<file path="src/rtl/seq_detector_param.sv">
// seq_detector_param: run-time configurable serial bit-sequence detector.
//   Shifts in one bit per qualified clock and compares the newest pat_len bits
//   against a latched pattern. Overlapping or non-overlapping detection and
//   Mealy or Moore output timing are both selectable. A saturating counter
//   tracks detections.
// Ports:
//   clk, reset        clock, asynchronous active-low reset
//   din_valid, din    qualified serial input bit
//   cfg_load          strobe that latches pattern/pat_len/overlap_en/moore_mode
//                     and clears history, fill and match_count
//   pattern, pat_len  target sequence (pattern[pat_len-1] arrives first) and its length
//   overlap_en        1 = a match suffix may start the next match
//   moore_mode        1 = registered detect pulse, 0 = combinational pulse
//   dout              detect pulse
//   match_count       saturating detection count
//   fill              bits accumulated toward the current candidate
module seq_detector_param #(
  parameter int unsigned MAX_LEN = 8,
  parameter int unsigned LEN_W   = 4,
  parameter int unsigned CNT_W   = 8
) (
  input  logic               clk,
  input  logic               reset,
  input  logic               din_valid,
  input  logic               din,
  input  logic               cfg_load,
  input  logic [MAX_LEN-1:0] pattern,
  input  logic [LEN_W-1:0]   pat_len,
  input  logic               overlap_en,
  input  logic               moore_mode,
  output logic               dout,
  output logic [CNT_W-1:0]   match_count,
  output logic [LEN_W-1:0]   fill
);

  // One extra bit so fill+1 cannot wrap when LEN_W exactly fits MAX_LEN.
  localparam int unsigned FILL_W = LEN_W + 1;

  logic [MAX_LEN-1:0] pat_q,   pat_d;
  logic [LEN_W-1:0]   len_q,   len_d;
  logic               ovl_q,   ovl_d;
  logic               moore_q, moore_d;
  logic [MAX_LEN-1:0] hist_q,  hist_d;
  logic [LEN_W-1:0]   fill_q,  fill_d;
  logic [CNT_W-1:0]   cnt_q,   cnt_d;
  logic               dout_q,  dout_d;

  logic               adv_c;
  logic [MAX_LEN-1:0] next_hist_c;
  logic [MAX_LEN-1:0] mask_c;
  logic [FILL_W-1:0]  fill_inc_c;
  logic               hit_c;

  // State registers.
  always_ff @(posedge clk or negedge reset) begin
    if (!reset) begin
      pat_q   <= '0;
      len_q   <= '0;
      ovl_q   <= 1'b0;
      moore_q <= 1'b0;
      hist_q  <= '0;
      fill_q  <= '0;
      cnt_q   <= '0;
      dout_q  <= 1'b0;
    end else begin
      pat_q   <= pat_d;
      len_q   <= len_d;
      ovl_q   <= ovl_d;
      moore_q <= moore_d;
      hist_q  <= hist_d;
      fill_q  <= fill_d;
      cnt_q   <= cnt_d;
      dout_q  <= dout_d;
    end
  end

  // Match evaluation and next-state logic.
  always_comb begin
    pat_d   = pat_q;
    len_d   = len_q;
    ovl_d   = ovl_q;
    moore_d = moore_q;
    hist_d  = hist_q;
    fill_d  = fill_q;
    cnt_d   = cnt_q;
    dout_d  = 1'b0;

    // A cfg_load cycle never consumes din.
    adv_c       = din_valid & ~cfg_load;
    next_hist_c = {hist_q[MAX_LEN-2:0], din};
    fill_inc_c  = FILL_W'(fill_q) + FILL_W'(1);

    // Only the low len_q history bits take part in the comparison.
    for (int unsigned i = 0; i < MAX_LEN; i++) begin
      mask_c[i] = (FILL_W'(i) < FILL_W'(len_q));
    end

    hit_c = adv_c && (len_q != '0) && (fill_inc_c >= FILL_W'(len_q)) &&
            (((next_hist_c ^ pat_q) & mask_c) == '0);

    if (cfg_load) begin
      pat_d   = pattern;
      len_d   = (pat_len > LEN_W'(MAX_LEN)) ? LEN_W'(MAX_LEN) : pat_len;
      ovl_d   = overlap_en;
      moore_d = moore_mode;
      hist_d  = '0;
      fill_d  = '0;
      cnt_d   = '0;
    end else if (din_valid) begin
      hist_d = next_hist_c;
      dout_d = hit_c;
      if (hit_c) begin
        // Overlap keeps the candidate full so the retained suffix can match again.
        fill_d = ovl_q ? len_q : '0;
        if (cnt_q != '1) begin
          cnt_d = cnt_q + CNT_W'(1);
        end
      end else begin
        fill_d = (fill_inc_c > FILL_W'(len_q)) ? len_q : LEN_W'(fill_inc_c);
      end
    end
  end

  assign dout        = moore_q ? dout_q : hit_c;
  assign match_count = cnt_q;
  assign fill        = fill_q;

endmodule

</file>
<file path="config.mk">
export PLATFORM = asap7
export DESIGN_NAME = seq_detector_param
export DESIGN_NICKNAME = d
export VERILOG_FILES = /design/src/rtl/seq_detector_param.sv
export SDC_FILE = /design/constraint.sdc
export NUM_CORES = 1
export LEC_CHECK = 0
export BUFFER_PORTS_ARGS = -buffer_cell BUFx3_ASAP7_75t_R
export CORE_MARGIN = 1
export CORE_UTILIZATION = 35
export CORNER = WC
export DETAILED_ROUTE_END_ITERATION = 8
export GPL_TIMING_DRIVEN = 0
export PLACE_DENSITY = 0.64
export SETUP_SLACK_MARGIN = 50.0
export SKIP_LAST_GASP = 1
export SYNTH_ARGS = -nofsm -noshare
export SYNTH_HDL_FRONTEND = slang
export SYNTH_SLANG_ARGS = --single-unit
</file>
<file path="constraint.sdc">
# times in ps, capacitances in fF
create_clock -name clk -period 430 [get_ports clk]
set_input_delay 43 -clock clk [delete_from_list [all_inputs] [get_ports clk]]
set_output_delay 43 -clock clk [all_outputs]
set_load 5 [all_outputs]
</file>
<file path="asap7_excerpts/config.mk">
# Some lines of asap7/config.mk
# A value set with ?= is a default, which the design's own settings replace.
export DONT_USE_CELLS          = *x1p*_ASAP7* *xp*_ASAP7*
export DONT_USE_CELLS          += SDF* ICG*
export IO_PLACER_H             ?= M4
export IO_PLACER_V             ?= M5
export MIN_ROUTING_LAYER       ?= M2
export MIN_CLK_ROUTING_LAYER   ?= M4
export MAX_ROUTING_LAYER       ?= M7
</file>
<file path="asap7_excerpts/tech.lef">
# Some lines of asap7/lef/asap7_tech_1x_201209.lef
LAYER M2
  TYPE ROUTING ;
  DIRECTION HORIZONTAL ;
  WIDTH 0.018 ;
  PITCH 0.045 0.036 ;
END M2
LAYER M3
  TYPE ROUTING ;
  DIRECTION VERTICAL ;
  PITCH 0.036 ;
  WIDTH 0.018 ;
END M3
LAYER M4
  TYPE ROUTING ;
  DIRECTION HORIZONTAL ;
  PITCH 0.048 ;
  WIDTH 0.024 ;
END M4
LAYER M5
  TYPE ROUTING ;
  DIRECTION VERTICAL ;
  PITCH 0.048 ;
  WIDTH 0.024 ;
END M5
LAYER M6
  TYPE ROUTING ;
  DIRECTION HORIZONTAL ;
  PITCH 0.064 ;
  WIDTH 0.032 ;
END M6
LAYER M7
  TYPE ROUTING ;
  DIRECTION VERTICAL ;
  PITCH 0.064 ;
  WIDTH 0.032 ;
  TYPE ROUTING ;
  DIRECTION VERTICAL ;
END M7
# Some lines of asap7/lef/asap7sc7p5t_28_R_1x_220121a.lef
SITE asap7sc7p5t
  CLASS CORE ;
  SIZE 0.054 BY 0.270 ;
END asap7sc7p5t
</file>
<file path="asap7_excerpts/setRC.tcl">
# Some lines of asap7/setRC.tcl
# Resistance in kohm and capacitance in fF, per um of wire. Final timing uses extracted values instead.
set_layer_rc -layer M2 -resistance 4.62311E-02 -capacitance 1.84542E-01
set_layer_rc -layer M3 -resistance 3.63251E-02 -capacitance 1.53955E-01
set_layer_rc -layer M4 -resistance 2.03083E-02 -capacitance 1.89434E-01
set_layer_rc -layer M5 -resistance 1.93005E-02 -capacitance 1.71593E-01
set_layer_rc -layer M6 -resistance 1.18619E-02 -capacitance 1.76146E-01
set_layer_rc -layer M7 -resistance 1.25311E-02 -capacitance 1.47030E-01
set_wire_rc -signal -resistance 3.23151E-02 -capacitance 1.73323E-01
set_wire_rc -clock -resistance 5.13971E-02 -capacitance 1.44549E-01
</file>
<file path="asap7_excerpts/cells.lib">
/* Parts of the Liberty data used for synthesis and timing (excerpt, values as in the source). It
   holds, for a selection of cell families, the type with the most total area after synthesis of run
   1. Some cells of the worst setup path after layout of run 1 are included. Some of that path's
   arcs have their delay table, with only the index points near the path's slews and loads. Of an
   arc's conditions, only those that set its delay on the path are kept. Units and nominal
   conditions, the same in each file, are given once. Other cells, attributes and tables are
   omitted. */
/* asap7/lib/NLDM/asap7sc7p5t_AO_RVT_SS_nldm_211120.lib.gz */
library (asap7sc7p5t_AO_RVT_SS_nldm_211120) {
  delay_model : table_lookup;
  capacitive_load_unit (1,ff);
  leakage_power_unit : "1pW";
  time_unit : "1ps";
  voltage_unit : "1V";
  nom_temperature : 100;
  nom_voltage : 0.63;
  operating_conditions (PVT_0P63V_100C) {
    process : 1;
    temperature : 100;
    voltage : 0.63;
  }
  lu_table_template (delay_template_7x7_x1) {
    variable_1 : input_net_transition;
    variable_2 : total_output_net_capacitance;
  }
  cell (AO21x1_ASAP7_75t_R) {
    area : 0.08748;
    leakage_power () {
      value : 1595.57;
    }
    pin (Y) {
      direction : output;
      function : "(A1 * A2) + (B)";
    }
    pin (A1) {
      direction : input;
      capacitance : 0.514506;
    }
    pin (A2) {
      direction : input;
      capacitance : 0.528252;
    }
    pin (B) {
      direction : input;
      capacitance : 0.529141;
    }
  }
  cell (AO22x1_ASAP7_75t_R) {
    area : 0.13122;
    pin (Y) {
      direction : output;
      function : "(A1 * A2) + (B1 * B2)";
      timing () {
        related_pin : "B2";
        timing_sense : positive_unate;
        timing_type : combinational;
        when : "(!A1 * A2 * B1)";
        cell_fall (delay_template_7x7_x1) {
          index_1 ("5, 10, 20");
          index_2 ("0.72, 1.44");
          values ( \
            "36.4809, 41.5297", \
            "37.6888, 42.7444", \
            "40.3512, 45.3815" \
          );
        }
      }
    }
    pin (A1) {
      direction : input;
      capacitance : 0.347415;
    }
    pin (A2) {
      direction : input;
      capacitance : 0.380679;
    }
    pin (B1) {
      direction : input;
      capacitance : 0.36981;
    }
    pin (B2) {
      direction : input;
      capacitance : 0.395381;
    }
  }
}
/* asap7/lib/NLDM/asap7sc7p5t_INVBUF_RVT_SS_nldm_220122.lib.gz */
library (asap7sc7p5t_INVBUF_RVT_SS_nldm_211120) {
  lu_table_template (delay_template_7x7_x1) {
    variable_1 : input_net_transition;
    variable_2 : total_output_net_capacitance;
  }
  cell (BUFx3_ASAP7_75t_R) {
    area : 0.08748;
    pin (Y) {
      direction : output;
      function : "A";
      timing () {
        related_pin : "A";
        timing_sense : positive_unate;
        timing_type : combinational;
        cell_fall (delay_template_7x7_x1) {
          index_1 ("5, 10, 20");
          index_2 ("2.88, 5.76");
          values ( \
            "28.1881, 33.8516", \
            "29.8185, 35.4588", \
            "33.4763, 39.1304" \
          );
        }
      }
    }
    pin (A) {
      direction : input;
      capacitance : 0.587707;
    }
  }
}
/* asap7/lib/NLDM/asap7sc7p5t_SEQ_RVT_SS_nldm_220123.lib */
library (asap7sc7p5t_SEQ_RVT_SS_nldm_220123) {
  lu_table_template (delay_template_7x7) {
    variable_1 : input_net_transition;
    variable_2 : total_output_net_capacitance;
  }
  cell (DFFASRHQNx1_ASAP7_75t_R) {
    area : 0.37908;
    leakage_power () {
      value : 4004.39;
    }
    pin (QN) {
      direction : output;
      function : "IQN";
      timing () {
        related_pin : "CLK";
        timing_sense : non_unate;
        timing_type : rising_edge;
        cell_fall (delay_template_7x7) {
          index_1 ("40, 80");
          index_2 ("1.44, 2.88");
          values ( \
            "102.134, 116.347", \
            "113.186, 127.4" \
          );
        }
      }
    }
    pin (CLK) {
      direction : input;
      capacitance : 0.433982;
    }
    pin (D) {
      direction : input;
      capacitance : 0.527811;
    }
    pin (RESETN) {
      direction : input;
      capacitance : 0.704025;
    }
    pin (SETN) {
      direction : input;
      capacitance : 1.02641;
    }
    ff (IQN,IQNN) {
      clear : "!SETN";
      clocked_on : "CLK";
      next_state : "!D";
      preset : "!RESETN";
    }
  }
}
/* asap7/lib/NLDM/asap7sc7p5t_SIMPLE_RVT_SS_nldm_211120.lib.gz */
library (asap7sc7p5t_SIMPLE_RVT_SS_nldm_211120) {
  lu_table_template (delay_template_7x7_x1) {
    variable_1 : input_net_transition;
    variable_2 : total_output_net_capacitance;
  }
  cell (AND3x1_ASAP7_75t_R) {
    area : 0.08748;
    pin (Y) {
      direction : output;
      function : "(A * B * C)";
      timing () {
        related_pin : "A";
        timing_sense : positive_unate;
        timing_type : combinational;
        cell_fall (delay_template_7x7_x1) {
          index_1 ("20, 40");
          index_2 ("0.72, 1.44, 2.88");
          values ( \
            "25.5733, 29.5653, 36.8528", \
            "31.5268, 35.6471, 42.928" \
          );
        }
      }
    }
    pin (A) {
      direction : input;
      capacitance : 0.548668;
    }
    pin (B) {
      direction : input;
      capacitance : 0.511133;
    }
    pin (C) {
      direction : input;
      capacitance : 0.510343;
    }
  }
  cell (NAND2x1_ASAP7_75t_R) {
    area : 0.08748;
    leakage_power () {
      value : 1019.9;
    }
    pin (Y) {
      direction : output;
      function : "(!A) + (!B)";
    }
    pin (A) {
      direction : input;
      capacitance : 0.924899;
    }
    pin (B) {
      direction : input;
      capacitance : 0.924444;
    }
  }
}
</file>
* Word-level counts from Yosys, hierarchy flattened *
Index checks and enable logic that the tools add are counted.

storage, ports and cells
  register bits after elaboration = 34
  bits of input ports = 19

operators by class
  $add $sub $neg = 2
  $lt $le $gt $ge = 11
  equal/unequal tests = 1
  muxes and demuxes = 15
  bitwise logic cells = 4
  reductions and logical operators = 9

operators by type and width
  kind                 count
  $mux 8               4
  $mux 4               6
  $lt 3x4->1 const A   4
  $mux 7               2
  $add 8x1->8 const B  1
  $and 8x8->8          1
  $logic_not 8->1      1
  $lt 1x4->1 const A   2
  $lt 2x4->1 const A   2
  $ne 8x8->1 const B   1
  $xor 8x8->8          1
  $reduce_bool 2->1    3
  $add 4x1->5 const B  1
  $ge 5x4->1           1
  $gt 5x4->1           1
  $gt 4x4->1 const B   1
  $reduce_bool 4->1    1
  $logic_and 1x1->1    3
  $mux 1               3
  $reduce_and 3->1     1
  $and 1x1->1          1
  $not 1->1            1

* Depth between registers and ports, before layout *
Gate-level depths: netlist of run 1.

  word-level depth = 8
  depth in mapped cells = 10
  mapped depth without buffers = 7

* Worst setup path after synthesis of run 1 *
Ideal clock, no wire load.

  path type = register -> register
  start = register len_q[0]
  end = register cnt_q[4], in the netlist match_count[4]
  library setup time = 35.1 ps
  arrival time = 462.5 ps
  data required time = 394.9 ps
  slack = -67.6 ps
  cell stages (with the launch flop) = 10
  cells stage by stage = DFFASRHQNx1 > OA211x2 > OR2x2 > AND5x1 > OA211x2 > AND3x1 > BUFx6f > BUFx12f > AO21x1 > AND3x2

on the way
  longest elaborated chain between the ends = 6
  elaborated cells between the ends (all ways) = 17
  classes of those cells = order compare (9); bitwise (1); reduce/logical (7)

RTL lines
  item                                                  line    RTL
  from (decl)                                           40      logic [LEN_W-1:0] len_q, len_d;
  from (signal assigned)                                67      len_q <= len_d;
  $lt 1x4->1 (tied with other cells)                    95      mask_c[i] = (FILL_W'(i) < FILL_W'(len_q));
  $and 8x8->8 or $logic_and 1x1->1 (tied branches)      99, 98
  $logic_not 8->1 or $logic_and 1x1->1 (tied branches)  99, 98
  $logic_and 1x1->1 (*)                                 98      hit_c = adv_c && (len_q != '0) && (fill_inc_c >= FILL_W'(len_q)) &&
  $reduce_bool 2->1 (no line) (*)                       -
  $reduce_and 3->1 (no line) (*)                        -
  to (signal assigned)                                  72      cnt_q <= cnt_d;
  to (decl)                                             45      logic [CNT_W-1:0] cnt_q, cnt_d;

Mark *: on every way between the ends. The rest lies on a longest branch, timed or not.
A chain may end at the register's enable or synchronous reset.

* Worst setup path after layout of run 1 *
  start = register len_q[1]
  end = output port dout

on the way
  longest elaborated chain between the ends = 5
  elaborated cells between the ends (all ways) = 16
  classes of those cells = order compare (9); mux (1); bitwise (1); reduce/logical (5)

RTL lines
  item                                                  line    RTL
  $lt 1x4->1 (tied with other cells)                    95
  $and 8x8->8 or $logic_and 1x1->1 (tied branches)      99, 98
  $logic_not 8->1 or $logic_and 1x1->1 (tied branches)  99, 98
  $logic_and 1x1->1 (*)                                 98
  $mux 1 (*)                                            124     assign dout = moore_q ? dout_q : hit_c;
  to (decl)                                             31      output logic dout,

Marks and branches as above.

* The excerpt's cells in the synthesized netlist of run 1 *
instances and area
  library cell                   count  area (µm²)
  DFFASRHQNx1                    34     12.889
  AO21x1                         31     2.712
  NAND2x1                        21     1.837
  AND3x1                         6      0.525
  AO22x1                         4      0.525
  BUFx3                          2      0.175
  types not in the excerpt (31)  137    13.778
  all cells                      235    32.440

* Cell delays on the worst setup path of the routed design of run 1 *
Extracted parasitics: loads include the wires, and delays are computed at the effective capacitance, not at the whole load.

launch
  path type = register -> output
  clock arrival at the launching flip-flop = 75.6 ps

arc by arc
  library cell  pins     edges       input wire delay (ps)  input slew (ps)  fanout  load capacitance (fF)  cell delay (ps)
  DFFASRHQNx1   CLK->QN  rise->fall  0.0                    48.9             3       2.36                   113.6
  BUFx6f        A->Y     fall->fall  0.2                    55.5             8       5.70                   42.7
  AO21x1        A2->Y    fall->fall  0.9                    18.9             1       0.53                   31.1
  AO22x1        B2->Y    fall->fall  0.1                    14.8             1       0.63                   38.3
  AO21x1        B->Y     fall->fall  0.1                    16.5             1       0.67                   33.7
  OA211x2       C->Y     fall->fall  0.1                    14.6             2       1.48                   58.6
  AND3x1        A->Y     fall->fall  0.1                    24.2             1       1.16                   29.2
  BUFx6f        A->Y     fall->fall  0.1                    16.9             2       3.24                   28.0
  BUFx12f       A->Y     fall->fall  0.5                    13.0             2       1.39                   23.9
  AO21x1        A2->Y    fall->fall  0.1                    8.8              1       0.67                   29.2
  BUFx3         A->Y     fall->fall  0.0                    15.6             1       5.29                   36.3

end of the path
  arrival time = 543.0 ps
  data required time = 387.0 ps
  slack = -156.0 ps

==> results.cfg, run 1 <==
[timing]
max_clock_freq_mhz = 1710
fin_crit_ps = 586
clock_skew_ps = 8.69
timing.final.crit_share = 1.36
fin_ws_ps = -156
hold_violations = 0
slew_viol_final = 0
max-slew-margin-rel = 0.499
grt_setup_unrepaired = true
tightest_slew_ps = 160
setup_viol = 13

[yosys]
synth_top_flop_cell = DFFASRHQNx1
seq_area_frac_synth = 0.397
synth.largest_area_cell = DFFASRHQNx1
yosysWarningCount = 1
synth_top_cell_area_share = 0.397
synth.distinct_cells = 37
synth_seq_cells = 34
async_flop_share = 1.00
syn_area_per_cell_um2 = 0.138
syn_area_um2 = 32.4
postSynthCellCount = 235
netlist_top_cells_area = DFFASRHQNx1, AO21x1, NAND2x1, OA211x2, INVx1

[placed_design]
dpl_cell_area_um2 = 38.6
portBuffers = 30
gp_congestion = 0.536
dp.cells = 368
dp_hpwl_um = 448
place_ws_ps = -107

[global_route]
grt_pass1_wl_mm = 1.05
grt-ovfl-total = 0
grt_pass1_vias = 2337
grt_max_degree = 35
grt_usage = 0.0591

[worst_setup_path]
cp.arrival_ps = 543
timing.reg2reg.worst_path_depth = 11
cp.required_ps = 387
worstPathMaxFanout = 8
start_kind = register
r2r-start = len_q[1]
crit_type = register to output pin
r2r-end = match_count[5]
endpoint_kind = output pin
r2r_setup_slack_ps = -138

[clocking]
htree_levels = 2
cts_tree = done
cts.clk_slew.worst_paths_ps = 49
clock_latency_ps = 76
cts.sinks = 34
cts-root-buf = BUFx2
cts_buffers = 5
clk_path_buf_depth = 2

[final_layout]
finalNonFillerCells = 402
fill_cells = 485
final-seq-area_um2 = 12.9
final_area_um2 = 41.4
area_growth_pct = 27.5
final_cell_mix = BUFx2, DFFASRHQNx1, TIEHIx1
final_common_cell = BUFx2
fin_nets = 350
drive_above_1_share = 0.413
post-route-util = 0.458
diodes = 0
multi_input_area_um2 = 15.8

[routing]
drc = 0
vias_per_cell = 6.00
wl_m4_um = 50
ant_nets = 0
dr.pass1.iters = 4
drt-total-wl_um = 621
drtIter0Drc = 61
wl_m3_um = 297
wl_m2_um = 249
routedWlPerCell_um = 1.54
num_vias = 2411

[floorplan]
die_w_um = 11.6
row_count = 35
die-area_um2 = 135
start_util = 0.359
boundaryPins = 32
core_area_um2 = 90.3
fp.dieH_um = 11.6

[job]
max-cap-violations = 0

[outcome]
violations = setup timing
outcome = complete, but fails checks

[power_and_ir_drop]
power_uw = 156
power_density_nw_per_um2 = 3780
peakVddDrop_mv = 1.49
power_leakage_uw = 0.455

[hold_path]
hp-class = primary input to async pin
[per-layer routing]
| metal | track usage | share of wire |
|---|---|---|
| M5 | 0.0202 | 0.039 |
| M6 | 0 | 0 |
| M2 | 0.133 | 0.40 |
| M4 | 0.0177 | 0.081 |
| M7 | 0 | 0 |
| M3 | 0.118 | 0.48 |
[area by class of cell]
| cell class | instances | area share |
|---|---|---|
| inverters | 28 | 0.0317 |
| clock buffers | 8 | 0.0197 |
| well taps | 70 | 0.0493 |
| flip-flops and latches | 34 | 0.312 |
| tie cells | 34 | 0.0360 |
| plain buffers | 24 | 0.0599 |
| multi-input cells | 148 | 0.382 |
| repair buffers | 56 | 0.110 |
[power by group]
| part | switching (µW) | internal (µW) |
|---|---|---|
| sequential | 3.99 | 54.1 |
| combinational | 23.3 | 26.5 |
| clock | 23.2 | 24.7 |
[synth_stat cells, types with 5 or more instances]
cell type    count
NAND2x1         21
NOR2x1          12
AND3x1           6
DFFASRHQNx1     34
OA21x2           5
OA211x2         14
AO21x1          31
INVx1           24
OR3x1            7
BUFx2           14
AOI21x1          6
XNOR2x2          5
AND2x2           6
BUFx6f           7
[sequential cells by signal, indices dropped and copies added, names as in the netlist]
name / cells
match_count: 8
pat_q: 8
hist_q: 7
fill: 4
len_q: 4
dout_q: 1
moore_q: 1
ovl_q: 1
[how the worst max path moves through the flow]
| stage | from | to | slack [ps] |
|---|---|---|---|
| 2_1_floorplan | len_q[0] | match_count[4] | -64 |
| 3_3_place_gp | len_q[0] | dout | -109 |
| 3_5_place_dp | len_q[0] | dout | -107 |
| 4_1_cts | len_q[1] | dout | -159 |
| 5_1_grt | len_q[3] | dout | -177 |
| 6_report | len_q[1] | dout | -156 |
[what timing repair did]
action	in CTS	in global routing
setup buffers	10	3
gates resized for setup	0	2
hold endpoints to repair	46	0
hold buffers	13	0
setup endpoints to repair	14	14
pin swaps	3	4
[kinds of logic (layout without fill, tap and decap cells)]
logic type      count (synthesis)  in the layout  synth area share
buf+inv                        52            116             0.116
other cells                     1             34           0.00135
fa+ha+maj                       1              1           0.00404
compound gates                 70             70             0.237
xor+xnor                        9              9            0.0454
simple gates                   68             68             0.199
flops                          34             34             0.397
[worst max-delay path, stage by stage (launching register included)]
cell and delay, ps:
DFFASRHQNx1 114, BUFx6f 43, AO21x1 31, AO22x1 38, AO21x1 34, OA211x2 59, AND3x1 29, BUFx6f 28
BUFx12f 24, AO21x1 29, BUFx3 36
[per-stage QoR]
stage	hold slack (ps)	TNS, ps
floorplan	14.8	-615
global placement	75.7	-1066
detailed placement	75.7	-1067
CTS	3.23	-1468
global route	1.43	-1684
finish	1.77	-1483
Power figures use the tool's default switching activity.
==> run 2: changes to the inputs <==
--- a/config.mk
+++ b/config.mk
@@ -13,6 +13,7 @@
 export GPL_TIMING_DRIVEN = 0
 export PLACE_DENSITY = 0.64
 export SETUP_SLACK_MARGIN = 50.0
+export SKIP_CTS_REPAIR_TIMING = 1
 export SKIP_LAST_GASP = 1
 export SYNTH_ARGS = -nofsm -noshare
 export SYNTH_HDL_FRONTEND = slang
==> run 2 against run 1 <==
- the run still ends with setup timing unresolved
- design area is 1.7% higher
- non-clock buffer count rose by 9
- via count rose by 0.37%
- hold slack gained 1.6 ps
- critical path type unchanged
- critical endpoint unchanged
- largest cell class unchanged
==> results.cfg, run 2 (same netlist as run 1, synthesis figures left out) <==
[floorplan]
row_count = 35
start_util = 0.359
boundaryPins = 32
die_w_um = 11.6
die-area_um2 = 135
core_area_um2 = 90.3
fp.dieH_um = 11.6

[placed_design]
dp_hpwl_um = 448
portBuffers = 30
dpl_cell_area_um2 = 38.6
gp_congestion = 0.536

[routing]
drc = 0
wl_m3_um = 295
wl_m2_um = 258
dr.pass1.iters = 4
ant_nets = 0
vias_per_cell = 5.89
wl_m4_um = 41
routedWlPerCell_um = 1.51
drt-total-wl_um = 621
num_vias = 2420
drtIter0Drc = 58

[outcome]
outcome = complete, but fails checks
violations = setup timing

[global_route]
grt_usage = 0.0572
grt_pass1_vias = 2236
grt_max_degree = 35
grt-ovfl-total = 0
grt_pass1_wl_mm = 1.01

[timing]
tightest_slew_ps = 160
grt_setup_unrepaired = true
hold_violations = 0
setup_viol = 13
clock_skew_ps = 9.26
slew_viol_final = 0
fin_ws_ps = -166
fin_crit_ps = 596
max_clock_freq_mhz = 1680
max-slew-margin-rel = 0.501
timing.final.crit_share = 1.39

[worst_setup_path]
start_kind = register
worst_path_largest_cell_delay_ps = 118
critPathMostFrequentCell = AO21x1
cp.required_ps = 387
crit_type = register to output pin
worstPathMaxFanout = 6
path_cells = BUFx6f -> AO21x1 -> AO22x1 -> AO21x1 -> OA211x2 -> AND3x1 -> BUFx6f -> BUFx12f -> AO21x1 -> BUFx3
slowest_stage = DFFASRHQNx1
cp_num_buf_inv = 4
cp_top_family = compound AO/OA/AOI/OAI gates
cp.arrival_ps = 553
endpoint_kind = output pin

[power_and_ir_drop]
power_uw = 157
peakVddDrop_mv = 1.49
power_leakage_uw = 0.472
power_density_nw_per_um2 = 3740

[final_layout]
fin_nets = 359
fill_cells = 483
diodes = 0
area_growth_pct = 29.7
final_area_um2 = 42.1
final_cell_mix = BUFx2, BUFx3, DFFASRHQNx1, TIEHIx1, AO21x1
final_common_cell = BUFx2
drive_above_1_share = 0.428

[clocking]
cts-root-buf = BUFx2
cts_buffers = 5
cts.clk_slew.worst_paths_ps = 50
clk_path_buf_depth = 2
cts.sinks = 34
cts_tree = done
clock_latency_ps = 76
htree_levels = 2

[hold_path]
hp-class = primary input to async pin

[job]
max-cap-violations = 0
==> run 2: cell types whose count changed in the layout (fill, tap and decap cells not counted), sizes merged <==
cell / previous run / this run
BUF: 88 / 97
==> run 2: final timing paths <==
kind | depth (start not counted) | start | end | slack [ps]
min reg2reg | 1 | match_count[7] | match_count[7] | 95
min | 2 | reset | match_count[4] | 3
min in group clk | 3 | pat_len[2] | len_q[2] | 6
max in group asynchronous | 2 | reset | ovl_q | 377
max | 10 | len_q[2] | dout | -166
max reg2reg | 11 | len_q[2] | match_count[5] | -136
==> run 2: area by class of cell <==
class                      count  area (µm²)  share of cell area
clock buffer                   8       0.816              0.0194
timing repair buffer          65        5.23               0.124
tap                           70        2.04              0.0485
inverter                      28        1.31              0.0312
sequential                    34        12.9               0.306
multi-input combinational    148        15.8               0.376
tie                           34        1.49              0.0354
buffer                        24        2.48              0.0589
==> run 2: power breakdown <==
part	internal [µW]	switching, µW
Sequential	54.1	4.03
Combinational	27.2	23.4
Clock	24.7	23.2
==> run 2: routing by layer <==
| layer | vias up | track usage | part of all wire |
|---|---|---|---|
| M5 | 0 | 0.0214 | 0.040 |
| M2 | 1331 | 0.130 | 0.42 |
| M1 | 966 | - | - |
| M4 | 23 | 0.0177 | 0.066 |
| M7 | - | 0 | 0 |
| M6 | 0 | 0 | 0 |
| M3 | 100 | 0.111 | 0.48 |
==> run 2: stage by stage <==
step           TNS [ps]   util  setup WS [ps]  cells  hold WS [ps]
6_report          -1331  0.466           -166    411          3.35
3_5_place_dp      -1067  0.427           -107    368          75.7
5_1_grt           -1487  0.466           -184    411         0.405
2_1_floorplan      -615      -          -63.6    268          14.8
4_1_cts           -1264  0.436           -203    376         -19.3
3_3_place_gp      -1066  0.427           -109    368          75.7
==> run 3: changes to the inputs <==
--- a/config.mk
+++ b/config.mk
@@ -11,7 +11,7 @@
 export CORNER = WC
 export DETAILED_ROUTE_END_ITERATION = 8
 export GPL_TIMING_DRIVEN = 0
-export PLACE_DENSITY = 0.64
+export PLACE_DENSITY = 0.63
 export SETUP_SLACK_MARGIN = 50.0
 export SKIP_CTS_REPAIR_TIMING = 1
 export SKIP_LAST_GASP = 1
==> constraint.sdc (replaced) <==
# times in ps, capacitances in fF
create_clock -name clk -period 575 [get_ports clk]
set_input_delay 57.5 -clock clk [delete_from_list [all_inputs] [get_ports clk]]
set_output_delay 57.5 -clock clk [all_outputs]
set_load 5 [all_outputs]
==> run 3 against run 2 <==
- the run still ends with setup timing unresolved
- die area unchanged
- non-clock buffer count fell by 8
- sequential share of layout area up 0.67 points
- utilization down 1.0 points
- clock power shrank 45%
- final cell count fell by 2.2%
- via count increased by 0.58%
- design area is 2.1% lower
- largest cell class unchanged
- highest routed layer unchanged
==> results.cfg, run 3 (same netlist as run 1, synthesis figures left out) <==
[worst_setup_path]
r2r_setup_slack_ps = 10
r2r-start = len_q[0]
path_cells = BUFx3 -> OA211x2 -> OR2x2 -> AND5x1 -> OA211x2 -> AND3x1 -> BUFx6f -> BUFx12f -> AO21x1 -> BUFx3
cp.arrival_ps = 551
timing.reg2reg.worst_path_depth = 11
cp.required_ps = 518
r2r-end = match_count[5]
start_kind = register
worst_path_largest_cell_delay_ps = 102
crit_type = register to output pin
worstPathMaxFanout = 4
slowest_stage = DFFASRHQNx1
endpoint_kind = output pin

[final_layout]
area_growth_pct = 26.9
fill_cells = 476
fin_nets = 351
drive_above_1_share = 0.410
diodes = 0
final_common_cell = BUFx2
post-route-util = 0.456
final_cell_mix = BUFx2, BUFx3, DFFASRHQNx1, TIEHIx1, AO21x1
multi_input_area_um2 = 15.8
final-seq-area_um2 = 12.9

[outcome]
violations = setup timing
outcome = complete, but fails checks

[floorplan]
fp.dieH_um = 11.6
boundaryPins = 32
die_w_um = 11.6
core_area_um2 = 90.3
row_count = 35
start_util = 0.359
die-area_um2 = 135

[clocking]
htree_levels = 2
clock_latency_ps = 76
cts_tree = done
clk_path_buf_depth = 2
cts.sinks = 34
cts.clk_slew.worst_paths_ps = 49
cts_buffers = 5
cts-root-buf = BUFx2

[job]
max-cap-violations = 0

[timing]
hold-worst-slack_ps = 18.6
clock_skew_ps = 8.69
max_clock_freq_mhz = 1640
hold_violations = 0
tightest_slew_ps = 160
setup_viol = 1
timing.final.crit_share = 1.06
fin_ws_ps = -33.8
slew_viol_final = 0
grt_setup_unrepaired = true
max-slew-margin-rel = 0.500
fin_crit_ps = 609

[global_route]
grt-ovfl-total = 0
grt_max_degree = 35
grt_pass1_wl_um = 992
grt_usage = 0.0560
grt_pass1_vias = 2211

[placed_design]
gp_congestion = 0.533
portBuffers = 30
dp_hpwl_um = 450

[routing]
ant_nets = 0
wl_m4_um = 37
num_vias = 2434
dr.pass1.iters = 3
drtIter0Drc = 65
wl_m2_um = 255
drc = 0
vias_per_cell = 6.05
routedWlPerCell_um = 1.53
wl_m3_um = 298
drt-total-wl_um = 615

[power_and_ir_drop]
power_density_nw_per_um2 = 2610
power_leakage_uw = 0.452
peakVddDrop_mv = 0.839

[hold_path]
hp-class = primary input to async pin
[run 3: cell types whose count changed in the layout (fill, tap and decap cells not counted)]
cell,previous run,this run
BUFx2,51,44
AO22x1,3,4
AO22x2,1,0
BUFx10,1,0
BUFx8,1,0
[run 3: critical path: cells and delay by family (launching register included)]
| kind | cells | cell delay, ps |
|---|---|---|
| AND/OR/NAND/NOR | 3 | 103 |
| flip-flops | 1 | 102 |
| AO/OA/AOI/OAI | 3 | 139 |
| buffers and inverters | 4 | 129 |
[run 3: how the worst max path moves through the flow]
stage | startpoint | to | slack (ps) | cells after the start
floorplan | len_q[0] | dout | 64 | 8
global placement | len_q[0] | dout | 20 | 9
detailed placement | len_q[0] | dout | 21 | 9
CTS | len_q[0] | dout | -73 | 9
global route | len_q[0] | dout | -51 | 10
finish | len_q[0] | dout | -34 | 10
[run 3: routing by layer]
layer	GRT usage	vias up	share of wire
M1	-	948	-
M2	0.129	1355	0.41
M3	0.108	107	0.48
M4	0.0168	24	0.060
M5	0.0202	0	0.037
M6	0	0	0
M7	0	-	0
[run 3: area by class of cell]
type	count	share of cell area
Clock buffer	7	0.0124
Timing Repair Buffer	57	0.113
Tap cell	70	0.0496
Buffer	24	0.0602
Tie cell	34	0.0361
Multi-Input combinational cell	148	0.384
Sequential cell	34	0.313
Inverter	28	0.0319
[run 3: where the power goes]
group | internal (µW) | switching [µW] | leakage (µW)
combinational | 19.9 | 17.5 | 0.374
clock | 9.57 | 16.6 | 0.00660
sequential | 40.5 | 2.85 | 0.0712
total | 69.9 | 37.0 | 0.452
[run 3: stage by stage]
step / worst slack [ps] / cells / power [µW] / TNS [ps] / area (µm²)
detailed placement: 20.6 / 368 / 79.2 / 0 / 38.5
finish: -33.8 / 402 / 107 / -33.8 / 41.2
floorplan: 64.1 / 268 / 72.2 / 0 / 33.9
CTS: -73.3 / 375 / 105 / -73.3 / 39.1
global route: -50.6 / 402 / 112 / -51.6 / 41.2
global placement: 19.8 / 368 / 79.0 / 0 / 38.5
